--- config.mk ---
export PLATFORM = asap7
export DESIGN_NAME = fetch_stage_flat
export DESIGN_NICKNAME = d
export VERILOG_FILES = /design/src/rtl/fetch_stage_if.sv /design/src/rtl/fetch_stage.sv /design/src/flat_wrapper.sv
export SDC_FILE = /design/constraint.sdc
export NUM_CORES = 1
export LEC_CHECK = 0
export BUFFER_PORTS_ARGS = -buffer_cell BUFx2_ASAP7_75t_R
export CAP_MARGIN = 10
export CORE_ASPECT_RATIO = 1.2
export CORE_MARGIN = 1
export CORE_UTILIZATION = 45
export CORNER = TC
export DETAILED_ROUTE_END_ITERATION = 10
export GPL_TIMING_DRIVEN = 0
export PLACE_DENSITY = 0.81
export RECOVER_POWER = 25
export SYNTH_ARGS = -nofsm -noshare
export SYNTH_HDL_FRONTEND = slang
export SYNTH_SLANG_ARGS = --single-unit
--- constraint.sdc ---
# times in ps, capacitances in fF
create_clock -name clk -period 300 [get_ports clk]
set_input_delay 45 -clock clk [delete_from_list [all_inputs] [get_ports clk]]
set_output_delay 45 -clock clk [all_outputs]
set_load 5 [all_outputs]
--- src/rtl/fetch_stage_if.sv ---
// Fetch-side bus: instruction-memory req/ack read port plus the IF/ID register outputs.
// master = fetch stage, slave = memory/decode side; latency and backpressure are set by fetch_stage.
interface fetch_stage_if #(
    parameter int DATA_LEN    = 32,
    parameter int ADDRESS_LEN = 32
);
    logic                   imem_req;
    logic [ADDRESS_LEN-1:0] imem_addr;
    logic                   imem_ack;
    logic [DATA_LEN-1:0]    imem_rdata;
    logic                   if_valid;
    logic [ADDRESS_LEN-1:0] if_pc;
    logic [DATA_LEN-1:0]    if_instr;

    modport master (
        output imem_req, imem_addr,
        input  imem_ack, imem_rdata,
        output if_valid, if_pc, if_instr
    );

    modport slave (
        input  imem_req, imem_addr,
        output imem_ack, imem_rdata,
        input  if_valid, if_pc, if_instr
    );
endinterface

--- src/rtl/fetch_stage.sv ---
// IF stage: owns the PC, issues req/ack fetches, loads IF/ID; ack at N -> if_valid at N+1.
// freeze holds IF/ID and parks an in-flight word in a one-entry skid; branch_taken flushes.
// Optional perf counters (perf_fetched/perf_stall/perf_flush) under FETCH_PERF_CNT_EN.
module fetch_stage #(
    parameter int                     DATA_LEN    = 32,
    parameter int                     ADDRESS_LEN = 32,
    parameter logic [ADDRESS_LEN-1:0] RESET_PC    = '0,
    parameter int                     PC_STEP     = 4
) (
    input  logic                   clk,
    input  logic                   rst,
    input  logic                   freeze,
    input  logic                   branch_taken,
    input  logic [ADDRESS_LEN-1:0] branch_addr,
`ifdef FETCH_PERF_CNT_EN
    output logic [31:0]            perf_fetched,
    output logic [31:0]            perf_stall,
    output logic [31:0]            perf_flush,
`endif
    fetch_stage_if.master          bus
);
    localparam logic [ADDRESS_LEN-1:0] STEP = ADDRESS_LEN'(PC_STEP);

    typedef enum logic {S_REQ = 1'b0, S_HOLD = 1'b1} state_t;

    state_t                 state_q, state_d;
    logic [ADDRESS_LEN-1:0] pc_q, pc_d;
    logic                   if_valid_q, if_valid_d;
    logic [ADDRESS_LEN-1:0] if_pc_q, if_pc_d;
    logic [DATA_LEN-1:0]    if_instr_q, if_instr_d;
    // Skid occupancy is implied by S_HOLD, so it carries no separate valid bit.
    logic [ADDRESS_LEN-1:0] skid_pc_q, skid_pc_d;
    logic [DATA_LEN-1:0]    skid_instr_q, skid_instr_d;
    logic [ADDRESS_LEN-1:0] pc_inc;
    logic                   load_vld;

    assign pc_inc = pc_q + STEP;

    always_comb begin
        state_d      = state_q;
        pc_d         = pc_q;
        if_valid_d   = if_valid_q;
        if_pc_d      = if_pc_q;
        if_instr_d   = if_instr_q;
        skid_pc_d    = skid_pc_q;
        skid_instr_d = skid_instr_q;
        load_vld     = 1'b0;
        if (branch_taken) begin
            pc_d       = branch_addr;
            if_valid_d = 1'b0;
            state_d    = S_REQ;
        end else begin
            case (state_q)
                S_REQ: begin
                    if (bus.imem_ack) begin
                        pc_d = pc_inc;
                        if (!freeze) begin
                            if_instr_d = bus.imem_rdata;
                            if_pc_d    = pc_inc;
                            if_valid_d = 1'b1;
                            load_vld   = 1'b1;
                        end else begin
                            skid_instr_d = bus.imem_rdata;
                            skid_pc_d    = pc_inc;
                            state_d      = S_HOLD;
                        end
                    end else if (!freeze) begin
                        if_valid_d = 1'b0;
                    end
                end
                S_HOLD: begin
                    if (!freeze) begin
                        if_instr_d = skid_instr_q;
                        if_pc_d    = skid_pc_q;
                        if_valid_d = 1'b1;
                        load_vld   = 1'b1;
                        state_d    = S_REQ;
                    end
                end
                default: state_d = S_REQ;
            endcase
        end
    end

    always_ff @(posedge clk) begin
        if (rst) begin
            state_q      <= S_REQ;
            pc_q         <= RESET_PC;
            if_valid_q   <= 1'b0;
            if_pc_q      <= '0;
            if_instr_q   <= '0;
            skid_pc_q    <= '0;
            skid_instr_q <= '0;
        end else begin
            state_q      <= state_d;
            pc_q         <= pc_d;
            if_valid_q   <= if_valid_d;
            if_pc_q      <= if_pc_d;
            if_instr_q   <= if_instr_d;
            skid_pc_q    <= skid_pc_d;
            skid_instr_q <= skid_instr_d;
        end
    end

    assign bus.imem_req  = (state_q == S_REQ) && !rst;
    assign bus.imem_addr = pc_q;
    assign bus.if_valid  = if_valid_q;
    assign bus.if_pc     = if_pc_q;
    assign bus.if_instr  = if_instr_q;

`ifdef FETCH_PERF_CNT_EN
    logic [31:0] perf_fetched_q, perf_fetched_d;
    logic [31:0] perf_stall_q, perf_stall_d;
    logic [31:0] perf_flush_q, perf_flush_d;

    always_comb begin
        perf_fetched_d = perf_fetched_q + {31'd0, load_vld};
        perf_stall_d   = perf_stall_q + {31'd0, freeze};
        perf_flush_d   = perf_flush_q + {31'd0, branch_taken};
    end

    always_ff @(posedge clk) begin
        if (rst) begin
            perf_fetched_q <= '0;
            perf_stall_q   <= '0;
            perf_flush_q   <= '0;
        end else begin
            perf_fetched_q <= perf_fetched_d;
            perf_stall_q   <= perf_stall_d;
            perf_flush_q   <= perf_flush_d;
        end
    end

    assign perf_fetched = perf_fetched_q;
    assign perf_stall   = perf_stall_q;
    assign perf_flush   = perf_flush_q;
`else
    logic unused_load_vld;
    assign unused_load_vld = load_vld;
`endif
endmodule

--- src/flat_wrapper.sv ---
// flat-port wrapper written by rule: the top's interface ports become plain ports
module fetch_stage_flat 
#(
    parameter int                     DATA_LEN    = 32,
    parameter int                     ADDRESS_LEN = 32,
    parameter logic [ADDRESS_LEN-1:0] RESET_PC    = '0,
    parameter int                     PC_STEP     = 4
)
  (clk, rst, freeze, branch_taken, branch_addr, bus_imem_req, bus_imem_addr, bus_imem_ack, bus_imem_rdata, bus_if_valid, bus_if_pc, bus_if_instr);
  fetch_stage_if #(.DATA_LEN(DATA_LEN), .ADDRESS_LEN(ADDRESS_LEN)) bus_i ();
  input  logic clk;
  input  logic rst;
  input  logic freeze;
  input  logic branch_taken;
  input  logic [ADDRESS_LEN-1:0] branch_addr;
  output wire logic [$bits(bus_i.imem_req)-1:0] bus_imem_req;
  output wire logic [$bits(bus_i.imem_addr)-1:0] bus_imem_addr;
  input wire logic [$bits(bus_i.imem_ack)-1:0] bus_imem_ack;
  input wire logic [$bits(bus_i.imem_rdata)-1:0] bus_imem_rdata;
  output wire logic [$bits(bus_i.if_valid)-1:0] bus_if_valid;
  output wire logic [$bits(bus_i.if_pc)-1:0] bus_if_pc;
  output wire logic [$bits(bus_i.if_instr)-1:0] bus_if_instr;
  assign bus_imem_req = bus_i.imem_req;
  assign bus_imem_addr = bus_i.imem_addr;
  assign bus_i.imem_ack = bus_imem_ack;
  assign bus_i.imem_rdata = bus_imem_rdata;
  assign bus_if_valid = bus_i.if_valid;
  assign bus_if_pc = bus_i.if_pc;
  assign bus_if_instr = bus_i.if_instr;
  fetch_stage #(.DATA_LEN(DATA_LEN), .ADDRESS_LEN(ADDRESS_LEN), .RESET_PC(RESET_PC), .PC_STEP(PC_STEP)) u_core (.clk(clk), .rst(rst), .freeze(freeze), .branch_taken(branch_taken), .branch_addr(branch_addr), .bus(bus_i));
endmodule
==> results.md, run 1 <==
Run status:
- The run finished, with violations left.
- The checks that failed: setup timing.

Cells and area:
- The fraction of layout instances using a drive strength above 1 is 48.1%.
- The final design area excluding fillers is 148 um2.
- From synthesis to final layout, the design area changed by 24.5%.
- 0 antenna diodes ended up in the layout.
- The net count of the finished layout is 1,218.

CTS:
- TritonCTS built the clock tree.
- The latest clock arrival within the worst-skew pair is ~85 ps.
- The clock drives 162 sinks.
- The clock tree synthesis step divided the H-tree into 4 levels.
- The buffer depth of the longest clock path is 2.
- In this run, CTS created clock tree buffers numbering 17.
- Clock-pin slew was measured on the worst setup and hold paths at ~17 ps.
- The root buffer selected by CTS is BUFx4_ASAP7_75t_R.

Timing:
- The final critical path takes up 105% of the cycle.
- The number of pins with negative max-slew slack in the final report is 0.
- Setup repair after global routing could not meet its margin everywhere.
- The worst pin sits at a relative slew slack of 78.3%.
- Timing would allow up to 3.19 GHz.
- The worst-margin pin slew is just under 70 ps.
- The final critical delay including setup and external delays is 314 ps.
- Setup violations remaining at the end of the flow were counted as 25.
- The post-route clock skew is 5.64 ps.
- The final hold violation count is 0.
- The final worst-path setup slack is -13.9 ps.

Synthesis:
- The fraction of registers with async set or reset after synthesis is 0%.
- The register area share after synthesis is 39.7%.
- The most used flip-flop cell after synthesis is DFFHQNx1_ASAP7_75t_R.
- By area the synthesized netlist is led by DFFHQNx1_ASAP7_75t_R (40%), OA211x2_ASAP7_75t_R (10%), NAND2x1_ASAP7_75t_R (6.8%).
- The fraction of post-synthesis cell area in the top cell type by area is 39.7%.
- The netlist area before placement is 119 um2.
- Sorting the synthesized cells by how often they occur yields DFFHQNx1_ASAP7_75t_R (162), INVx1_ASAP7_75t_R (103), OA211x2_ASAP7_75t_R (102).
- The flip-flop and latch count after synthesis is roughly 160.
- The cell type with the largest total area after synthesis is DFFHQNx1_ASAP7_75t_R.
- The cell count after synthesis came out at 879.
- After synthesis, the netlist uses 34 different library cells.
- Averaged over all synthesized cells, the footprint is 0.135 um2.
- The total number of yosys warnings is 1.
- The synthesized netlist net count is roughly 950.
- The most frequently used cell type in the post-synthesis netlist is DFFHQNx1_ASAP7_75t_R.

Global route:
- The global-route usage over all layers is 10.6%.
- Entering global routing, the biggest net connects 17 pins.
- The via count of the first global-routing pass is 8,682.
- Summed over all layers, the global routing overflow is 0.
- The first global-routing pass estimated 4500 um of wire.

Critical path:
- The worst-path maximum fanout is 9.
- The endpoint identified for the worst register-to-register timing path is u_core.bus.if_pc[17].
- The critical-path cell with the highest stage delay is DFFHQNx2_ASAP7_75t_R.
- The worst setup path is captured at a flip-flop.
- The signal on the critical path passes through OR5x1 > OR4x1 > BUFx6f > BUFx12f > OA21x2 > OR3x1 > AOI221x1.
- The flop-to-flop setup slack is -14 ps.
- The critical path's largest stage delay is 65 ps.
- The capture point of the critical path is u_core.bus.if_pc[17].
- The number of cells on the worst reg-to-reg path is 7.
- The critical path crosses 7 cells after its start point.
- The critical path in this run is classified as reg -> reg.
- For the worst setup path, the data required time is 368 ps.
- The launching element of the worst setup path is u_core.bus.imem_addr[6].
- The worst setup path is launched from a flip-flop.
- Grouping stages by cell kind, the critical path spends the most delay in simple AND/OR/NAND/NOR gates.
- In this run the critical register-to-register path is launched from u_core.bus.imem_addr[6].
- The arrival time of data at the critical path endpoint is 382 ps.
- The critical path contains buffers and inverters numbering 2 combined.

Floorplanning:
- The number of cell rows is 65.
- The top-level I/O count is 167.
- The initial standard-cell utilization of the core is 45.8%.
- The die is between 15 and 20 um wide.
- The die extent in y is 19.8 um.
- The area of the die is roughly 330 um2.
- The floorplan step defined a core boundary enclosing 260 um2.

Route:
- The number of antenna-violating nets in the routed design is 0.
- After detailed routing, the average wire length per cell comes to between 2 and 2.5 um.
- The via count is 9,292.
- The detailed-routing iteration count for the pre-antenna-repair pass is 4.
- After detailed routing, the number of remaining DRC violations is 0.
- The total wire length after detailed routing is about 2900 um.
- The initial detailed-routing violation count is 165.
- In the routed layout, each cell is associated on average with a via count of 7.19.

Placement:
- Once placement finished, the instance area stood at ~130 um2.
- Once detailed placement completed, the half-perimeter wirelength came to 2220 um.
- The number of buffers added on ports is 165.
- The final RePlAce weighted congestion is roughly 0.55.

Min path:
- The type of the tightest min-delay check is in -> reg.
- Counting instances, the worst hold path has a depth of 3.

Pwr:
- Summed over all cells, the static leakage comes to 133 nW.
- VDD sags by at most ~3.8 mV.
- The total power is around 0.0016 W.
- The power density normalized to cell area is approximately 11,000 nW/um2.

Run:
- The tool flagged a number of max-cap violations equal to 0.
[placed cells by master, fill, tap and decap left out, types with 2 or more instances in the layout]
master	Yosys	final
AO222x2_ASAP7_75t_R	2	2
INVx3_ASAP7_75t_R	0	6
OR3x1_ASAP7_75t_R	38	37
BUFx3_ASAP7_75t_R	1	27
AOI22x1_ASAP7_75t_R	8	8
AOI211x1_ASAP7_75t_R	44	44
NOR3x1_ASAP7_75t_R	8	7
OA211x2_ASAP7_75t_R	102	102
NOR2x1_ASAP7_75t_R	18	17
XNOR2x2_ASAP7_75t_R	14	14
AND3x1_ASAP7_75t_R	20	20
AO22x1_ASAP7_75t_R	19	19
AND2x2_ASAP7_75t_R	20	19
BUFx2_ASAP7_75t_R	72	292
INVx5_ASAP7_75t_R	0	2
BUFx4f_ASAP7_75t_R	0	4
BUFx24_ASAP7_75t_R	0	3
BUFx6f_ASAP7_75t_R	2	6
AOI221x1_ASAP7_75t_R	6	6
OA21x2_ASAP7_75t_R	28	28
NAND2x1_ASAP7_75t_R	93	92
OR2x2_ASAP7_75t_R	17	17
AO32x1_ASAP7_75t_R	5	5
OR5x1_ASAP7_75t_R	4	4
DFFHQNx1_ASAP7_75t_R	162	161
BUFx10_ASAP7_75t_R	0	16
OAI21x1_ASAP7_75t_R	15	15
OA31x2_ASAP7_75t_R	10	10
OR4x1_ASAP7_75t_R	19	19
AO21x1_ASAP7_75t_R	27	27
AOI21x1_ASAP7_75t_R	15	15
INVx1_ASAP7_75t_R	103	103
[timing repair]
action	4_1_cts	5_1_grt
endpoints found under the setup margin	93	72
gates resized for setup	14	9
setup buffers	20	5
hold buffers	58	4
endpoints found under the hold margin	49	4
pin swaps	8	10
[flip-flops by register name, indices dropped and copies added (netlist names)]
signal	count
u_core.bus.if_pc	32
u_core.skid_pc_q	32
u_core.skid_instr_q	32
u_core.state_q	1
u_core.bus.if_instr	32
u_core.bus.if_valid	1
u_core.bus.imem_addr	32
[cell families after synthesis]
kind of cell / synth area share [%]
DFF: 39.7
and+or+nand+nor: 18.3
xor gates and xnor gates: 2.17
buffers and inverters: 8.75
AOI/OAI and AO/OA: 31.0
[metrics by stage]
step                utilization (%)  hold slack, ps  TNS [ps]  setup WS, ps  std cells
floorplan                         -            51.2     -40.1         -8.39        879
global placement               51.9            58.0     -1452         -29.5       1174
detailed placement             51.9            57.8     -1692         -33.3       1174
CTS                            56.6          0.0582      -196         -14.6       1284
global route                   57.0            1.93      -251         -16.2       1292
finish                         57.0            5.47      -143         -13.9       1292
[cell type report]
class,instances,area [um2]
fill,1353,112
multi-input combinational,538,61.6
sequential,162,47.3
timing repair buffer,252,18.9
buffer,75,6.15
clock buffer,23,4.90
inverter,103,4.51
tap,130,3.79
clock inverter,9,0.962
[worst min path at each step]
stage / startpoint / end / slack (ps)
2_1_floorplan: branch_addr[13] / u_core.bus.imem_addr[13] / 51
3_3_place_gp: u_core.skid_pc_q[18] / u_core.skid_pc_q[18] / 58
3_5_place_dp: u_core.bus.if_instr[2] / u_core.bus.if_instr[2] / 58
4_1_cts: branch_addr[14] / u_core.bus.imem_addr[14] / 0.06
5_1_grt: branch_addr[30] / u_core.bus.imem_addr[30] / 2
6_report: branch_addr[30] / u_core.bus.imem_addr[30] / 5
[power by group]
group          internal, W  switching [W]
logic             0.000120       0.000149
registers         0.000684      0.0000249
clock network     0.000356       0.000255
[worst register-to-register path: stages (launching register included)]
cell                  delay, ps
DFFHQNx2_ASAP7_75t_R         65
OR5x1_ASAP7_75t_R            64
OR4x1_ASAP7_75t_R            46
BUFx6f_ASAP7_75t_R           25
BUFx12f_ASAP7_75t_R          21
OA21x2_ASAP7_75t_R           29
OR3x1_ASAP7_75t_R            33
AOI221x1_ASAP7_75t_R         16
[per-layer routing]
| metal | vias to the layer above | wire length (um) | GRT usage, % |
|---|---|---|---|
| M7 | - | 0 | 0 |
| M3 | 653 | 1450 | 22.3 |
| M6 | 0 | 0 | 0 |
| M4 | 99 | 303 | 2.75 |
| M5 | 0 | 93 | 2.47 |
| M2 | 4917 | 1070 | 23.7 |
| M1 | 3623 | - | - |
(Power assumes the default switching activity.)
==> inputs of run 2 (changes only) <==
CORE_UTILIZATION = 35   (was 45)
PLACE_DENSITY = 0.69   (was 0.81)
==> run 2 against run 1 <==
The run still ends with setup timing unresolved; final cell count grew 1.9%; wire length grew 7.6%; setup slack lost 1.2 ps; via count grew 0.95%; first-iteration DRC count grew 62%; count of clock-buffer cells in the layout is the same; critical path type unchanged; largest power group unchanged; highest routed layer unchanged.
==> results.md, run 2 (synthesis gave the netlist of run 1 again) <==
Run status:
- The run finished, with violations left.
- The final reports fail on setup timing.

Min path:
- In this run the worst hold path is classified as in -> reg.

Global route:
- Summed over all layers, the global routing overflow is 0.
- Global routing used 9.01% of the available tracks across all layers.
- The pin count of the biggest net entering global routing is 17.
- The via count of the first global-routing pass is 8,661.
- The global-route wire length before repair is approximately 4700 um.

Placement:
- At the end of routability-driven placement, the weighted congestion stood at 0.550.
- Once placement finished, the instance area stood at 135 um2.
- The worst setup slack after placement is -31.1 ps.
- After detailed placement, the design holds a cell count of about 1.2k.
- The estimated wirelength of the detail-placed design is between 2000 and 2500 um.
- Port buffering added 165 buffers.

Pwr:
- The power density normalized to cell area is 10,600 nW/um2.
- Summed over all cells, the static leakage comes to 134 nW.
- The maximum vdd ir drop is 3.45 mV.
- The total power is 0.00158 W.

Route:
- After detailed routing, the number of remaining DRC violations is 0.
- The routed design has between 3000 and 4000 um of wire.
- The routed via count divided by cell count is 7.13.
- The pre-antenna-repair detailed-routing pass consisted of 3 iterations.
- The number of antenna-violating nets in the routed design is 0.
- Across all layers, the routed design uses 9,380 vias.
- The initial detailed-routing violation count is between 200 and 300.
- Dividing the detail-routed wire length by the instance count gives 2.38 um.

Timing:
- Static timing analysis puts the maximum clock frequency at 3.17 GHz.
- The final hold violation count is 0.
- Setup repair after global routing could not meet its margin everywhere.
- The count of endpoints failing setup in the final report is 23.
- For the final database, setup skew stands at 8.44 ps.
- The final critical delay including setup and external delays is about 320 ps.
- For the pin with the worst max-slew slack, the measured transition is ~71 ps.
- Of the available clock period, the critical path in the final layout requires 105%.
- Setup slack on the critical path of the routed design comes to -15.1 ps.
- The number of pins with negative max-slew slack in the final report is 0.
- Measured against its own limit, the worst slew margin works out to just under 80%.

CTS:
- The clock transition at the registers of the reported paths is 19 ps.
- The latest clock arrival within the worst-skew pair is 89 ps.
- The clock net sink count is 162.
- The tree is rooted in a BUFx4_ASAP7_75t_R.
- The clock tree synthesis step divided the H-tree into 4 levels.
- The CTS tree is built.
- Clock tree synthesis inserted a total of 17 buffers.
- Counting along the longest clock path gives a buffer depth of 2.

Floorplanning:
- The die extent in y is 22.2 um.
- The initial utilization of the core area, before any placement, comes to 35.4%.
- The die extent in x is around 19 um.
- 167 I/O pins were placed.
- The standard cell core area is about 340 um2.
- The die covers 418 um2.
- The number of cell rows is 74.

Cells and area:
- After the last flow step, the layout net total stands at approximately 1.2k.
- After routing the design area is about 150 um2.
- Relative to the synthesized area, the layout overhead comes to 25.1%.
- The fraction of layout instances using a drive strength above 1 is 48.1%.
- Leaving out fill and tap cells, the most frequent cell in the layout is BUFx2_ASAP7_75t_R.
- In the layout the commonest cells are BUFx2_ASAP7_75t_R (296), DFFHQNx1_ASAP7_75t_R (162), INVx1_ASAP7_75t_R (103), OA211x2_ASAP7_75t_R (102), NAND2x1_ASAP7_75t_R (93).
- The finished layout holds 1,316 standard cells, fillers aside.
- 0 antenna diodes ended up in the layout.

Run:
- The total of max-cap violations is 0.

Critical path:
- The capture point of the critical path is u_core.bus.if_pc[17].
- The required time at the endpoint of the critical path is 368 ps.
- The flop-to-flop setup slack is -15 ps.
- The reg-to-reg critical path endpoint is u_core.bus.if_pc[17].
- The source of the worst register-to-register timing path is u_core.bus.imem_addr[2].
- The worst setup path is of the reg -> reg kind.
- The kind of end point of the critical path is a flip-flop.
- The worst register-to-register path has a depth of 8.
- The worst-path maximum fanout is 8.
- The critical path startpoint category is a flip-flop.
- Data on the critical path arrives at its endpoint at 383 ps.
- The launching element of the worst setup path is u_core.bus.imem_addr[2].
[run 2: how the worst min path moves through the flow]
stage	start	to	depth (start not counted)
6_report	branch_addr[27]	u_core.bus.imem_addr[27]	4
3_3_place_gp	u_core.skid_pc_q[27]	u_core.skid_pc_q[27]	1
3_5_place_dp	u_core.skid_pc_q[17]	u_core.skid_pc_q[17]	1
4_1_cts	freeze	u_core.bus.if_valid	3
5_1_grt	branch_addr[27]	u_core.bus.imem_addr[27]	4
2_1_floorplan	branch_addr[13]	u_core.bus.imem_addr[13]	2
[run 2: area by class of cell]
type	instances	area, um2
plain buffers	75	6.27
clock buffers	23	4.71
clock inverters	9	0.977
fillers	1730	187
inverters	103	4.51
multi-input cells	538	61.3
flip-flops and latches	162	47.2
well taps	148	4.32
repair buffers	258	19.4
[run 2: power breakdown]
part	total [W]	switching (W)	internal [W]
sequential	0.000708	0.0000251	0.000683
combinational	0.000269	0.000149	0.000120
clock	0.000601	0.000261	0.000340
total	0.00158	0.000435	0.00114
[run 2: worst max-delay path, stage by stage, from the launching register on]
cell                  delay, ps
DFFHQNx1_ASAP7_75t_R         54
BUFx6f_ASAP7_75t_R           22
OR5x1_ASAP7_75t_R            50
OR4x1_ASAP7_75t_R            45
BUFx6f_ASAP7_75t_R           25
BUFx12f_ASAP7_75t_R          20
OA21x2_ASAP7_75t_R           28
OR3x1_ASAP7_75t_R            32
AOI221x1_ASAP7_75t_R         16
[run 2: through the flow]
step           hold slack [ps]  setup TNS [ps]  utilization (%)
3_5_place_dp              57.7           -1803             40.3
5_1_grt                   2.29            -321             44.3
2_1_floorplan             51.2           -40.1                -
4_1_cts                   2.68            -122             43.8
3_3_place_gp              57.9           -1735             40.3
6_report                  6.03            -158             44.3
[run 2: layer usage]
layer	vias to the layer above	track usage, %	wire (um)
M6	0	0	0
M3	523	18.7	1560
M7	-	0	0
M5	0	1.83	77
M1	3636	-	-
M2	5131	20.3	1240
M4	90	2.76	263
[run 2: what timing repair did]
item                       in CTS  in global routing
cloned                          0                  1
hold endpoints to repair       69                  3
resized for setup              16                 10
setup buffers                  14                 12
pin swaps                      11                 22
setup endpoints to repair      93                 69
hold buffers                   63                  3
==> inputs of run 3 (changes only) <==
--- a/config.mk
+++ b/config.mk
@@ -11,3 +11,3 @@
 export CORE_MARGIN = 1
-export CORE_UTILIZATION = 35
+export CORE_UTILIZATION = 50
 export CORNER = TC
@@ -15,3 +15,3 @@
 export GPL_TIMING_DRIVEN = 0
-export PLACE_DENSITY = 0.69
+export PLACE_DENSITY = 0.88
 export RECOVER_POWER = 25
--- a/constraint.sdc
+++ b/constraint.sdc
@@ -4,2 +4,2 @@
 set_output_delay 45 -clock clk [all_outputs]
-set_load 5 [all_outputs]
+set_load 0.5 [all_outputs]
==> run 3 against run 2 <==
The run still ends with setup timing unresolved; clock power is 3% higher; maximum frequency is 0.99% higher; final cell count is 1.7% lower; total power is 1.4% lower; sequential share of layout area is 0.069 points higher; count of clock-buffer cells in the layout is 2 higher; combinational power is 14% lower; first-iteration DRC count is 35% lower; critical endpoint unchanged.
==> results.md, run 3 (synthesis gave the netlist of run 1 again) <==
Run status:
- The run finished, with violations left.
- The final reports fail on setup timing.

Critical path:
- Along the worst path, the maximum fanout reaches 7.
- The worst setup path is of the reg -> reg kind.
- The kind of end point of the critical path is a flip-flop.
- The signal on the critical path passes through OR5x1 > OR4x1 > BUFx6f > BUFx12f > OA21x2 > OR3x1 > AOI221x1.
- Data arrives at the worst endpoint at about 380 ps.
- In this run the critical register-to-register path is launched from u_core.bus.imem_addr[2].
- The required time at the endpoint of the critical path is 367 ps.
- The critical-path cell with the highest stage delay is OR5x1_ASAP7_75t_R.
- The launching element of the worst setup path is u_core.bus.imem_addr[2].
- The critical path startpoint category is a flip-flop.
- On the worst path, the slowest cell contributes a delay of 63 ps.

Route:
- The total wire length after detailed routing is 2930 um.
- The via count is between 9k and 10k.
- In the routed design, unresolved DRC markers number 0.
- The detailed-routing iteration count for the pre-antenna-repair pass is 4.
- The first routing iteration left 174 violations.
- After detailed routing, the number of vias per cell comes to around 7.4.
- Dividing the detail-routed wire length by the instance count gives 2.27 um.
- The number of antenna-violating nets in the routed design is 0.

Pwr:
- The relative contribution of the clock network to total power is 39.7%.
- Combinational cells account for 14.8% of the total power.
- The share of total power dissipated in sequential elements is about 46%.
- In this run the power spent charging and discharging nets is 0.000392 W.
- For this design the ratio of total power to cell area is 10,500 nW/um2.
- The analysis attributes to cell leakage a power of 135 nW.
- The internal power component is 0.00116 W.
- Across the VDD grid, the largest voltage drop is 4.55 mV.
- The fraction of power spent switching nets is 25.2%.

Cells and area:
- The layout has 1,133 filler cells.
- The library cells used most frequently in the layout, excluding fill and tap cells, are BUFx2_ASAP7_75t_R (293), DFFHQNx1_ASAP7_75t_R (162), INVx1_ASAP7_75t_R (103), OA211x2_ASAP7_75t_R (102), NAND2x1_ASAP7_75t_R (93).
- The final standard cell utilization of the core is between 60% and 70%.
- At the end of the flow, the number of nets in the layout was ~1.2k.
- The number of antenna cells inserted is 0.
- Of the cells placed in the final design, the portion with a size suffix greater than 1 is 48.5%.
- Leaving out fill and tap cells, the most frequent cell in the layout is BUFx2_ASAP7_75t_R.
- From synthesis to final layout, the design area changed by 24.8%.

Timing:
- Clock skew on the completed layout was measured at 7.38 ps.
- The count of endpoints failing setup in the final report is 22.
- The worst slew slack as a fraction of its limit is 78.1%.
- The final critical delay including setup and external delays is 312 ps.
- Setup repair after global routing could not meet its margin everywhere.
- Across all hold checks on the routed design, the worst slack comes to 5.25 ps.
- After layout, the worst path uses 104% of the clock period.
- The maximum frequency from static timing analysis is between 3 and 4 GHz.
- The worst-margin pin slew is 70.0 ps.
- The setup TNS is -150 ps.
- The number of pins with negative max-slew slack in the final report is 0.
- The final worst-path setup slack is -12.0 ps.
- The final hold violation count was 0.

Floorplanning:
- The top-level I/O count is roughly 170.
- The standard cell core area is 235 um2.
- The die extent in y is 18.9 um.
- From left edge to right edge, the die measures 16.1 um.
- The floorplan has 62 rows.
- The area of the die is ~300 um2.
- The initial standard-cell utilization of the core is 50.6%.

Placement:
- The final RePlAce weighted congestion is 0.599.
- The count of buffers added on input and output ports is 165.
- Before CTS, the worst setup slack after placement is -29.4 ps.
- The estimated wirelength of the detail-placed design is 2170 um.

Global route:
- In the global route stage, overall resource usage came out at 11.5%.
- The via count of the first global-routing pass was 8,802.
- The global-route wire length before repair is 4490 um.
- The total congestion overflow is 0.
- The pin count of the biggest net entering global routing is 17.

CTS:
- The clock net sink count is 162.
- The latest clock arrival within the worst-skew pair is between 80 and 90 ps.
- After clock tree synthesis, the clock-pin slew on the worst setup and hold paths is 17 ps.
- TritonCTS built the clock tree.
- The H-tree generated during clock tree synthesis spans 4 levels.
- In this run, CTS created clock tree buffers numbering 17.
- The buffer depth of the longest clock path is 2.
- CTS placed an instance of BUFx4_ASAP7_75t_R at the clock tree root.

Min path:
- The min-delay analysis places its worst path in the category in -> reg.
- The worst hold path begins at freeze.

Run:
- Max-cap violations in this run came to 0.
run 3: changes by cell type in the layout (fill, tap and decap cells not counted), sizes merged:
cell     change
BUF          +4
CKINVDC      -1
INV          -1
run 3: cell type report:
| cell class | instances | area, um2 | share of cell area, % |
|---|---|---|---|
| Sequential cell | 162 | 47.2 | 31.8 |
| Clock buffer | 25 | 5.07 | 3.42 |
| Clock inverter | 7 | 0.671 | 0.452 |
| Inverter | 103 | 4.51 | 3.04 |
| Timing Repair Buffer | 261 | 19.7 | 13.3 |
| Multi-Input combinational cell | 538 | 61.6 | 41.5 |
| Buffer | 74 | 6.05 | 4.08 |
| Tap cell | 124 | 3.62 | 2.44 |
run 3: power by group through the flow:
| stage | clock network [W] | registers, W | logic, W |
|---|---|---|---|
| 2_1_floorplan | 0 | 0.000726 | 0.000145 |
| 3_3_place_gp | 0 | 0.000730 | 0.000206 |
| 3_5_place_dp | 0 | 0.000730 | 0.000208 |
| 4_1_cts | 0.000618 | 0.000709 | 0.000227 |
| 5_1_grt | 0.000637 | 0.000709 | 0.000242 |
| 6_report | 0.000617 | 0.000708 | 0.000231 |
run 3: repair_timing:
item,4_1_cts,5_1_grt
hold buffers,61,2
setup endpoints to repair,93,77
setup buffers,15,16
gates cloned,1,1
gates resized for setup,16,13
endpoints found under the hold margin,52,2
pin swaps,11,10
run 3: worst max-delay path: cells and delay by family (launching register included):
| family | cells | cell delay (ps) |
|---|---|---|
| buf+inv | 2 | 46 |
| compound gates | 2 | 42 |
| flops | 1 | 62 |
| simple gates | 3 | 141 |
run 3: final timing paths:
path	to	slack [ps]	depth (start not counted)
min reg2reg	u_core.bus.if_instr[30]	58	1
min	u_core.bus.if_valid	5	3
max	u_core.bus.if_pc[17]	-12	7
max reg2reg	u_core.bus.if_pc[17]	-12	7
run 3: per-layer routing:
layer / vias to the layer above / global-route usage, % / wire, um
M5: 0 / 3.43 / 110
M1: 3639 / - / -
M2: 5016 / 24.2 / 998
M6: 0 / 0 / 0
M4: 124 / 3.42 / 343
M7: - / 0 / 0
M3: 733 / 24.5 / 1480
run 3: metrics by stage:
| stage | instances | total power, W | cell area, um2 |
|---|---|---|---|
| floorplan | 879 | 0.000872 | 119 |
| global placement | 1168 | 0.000936 | 135 |
| detailed placement | 1168 | 0.000938 | 135 |
| CTS | 1277 | 0.00155 | 147 |
| global route | 1294 | 0.00159 | 148 |
| finish | 1294 | 0.00156 | 148 |
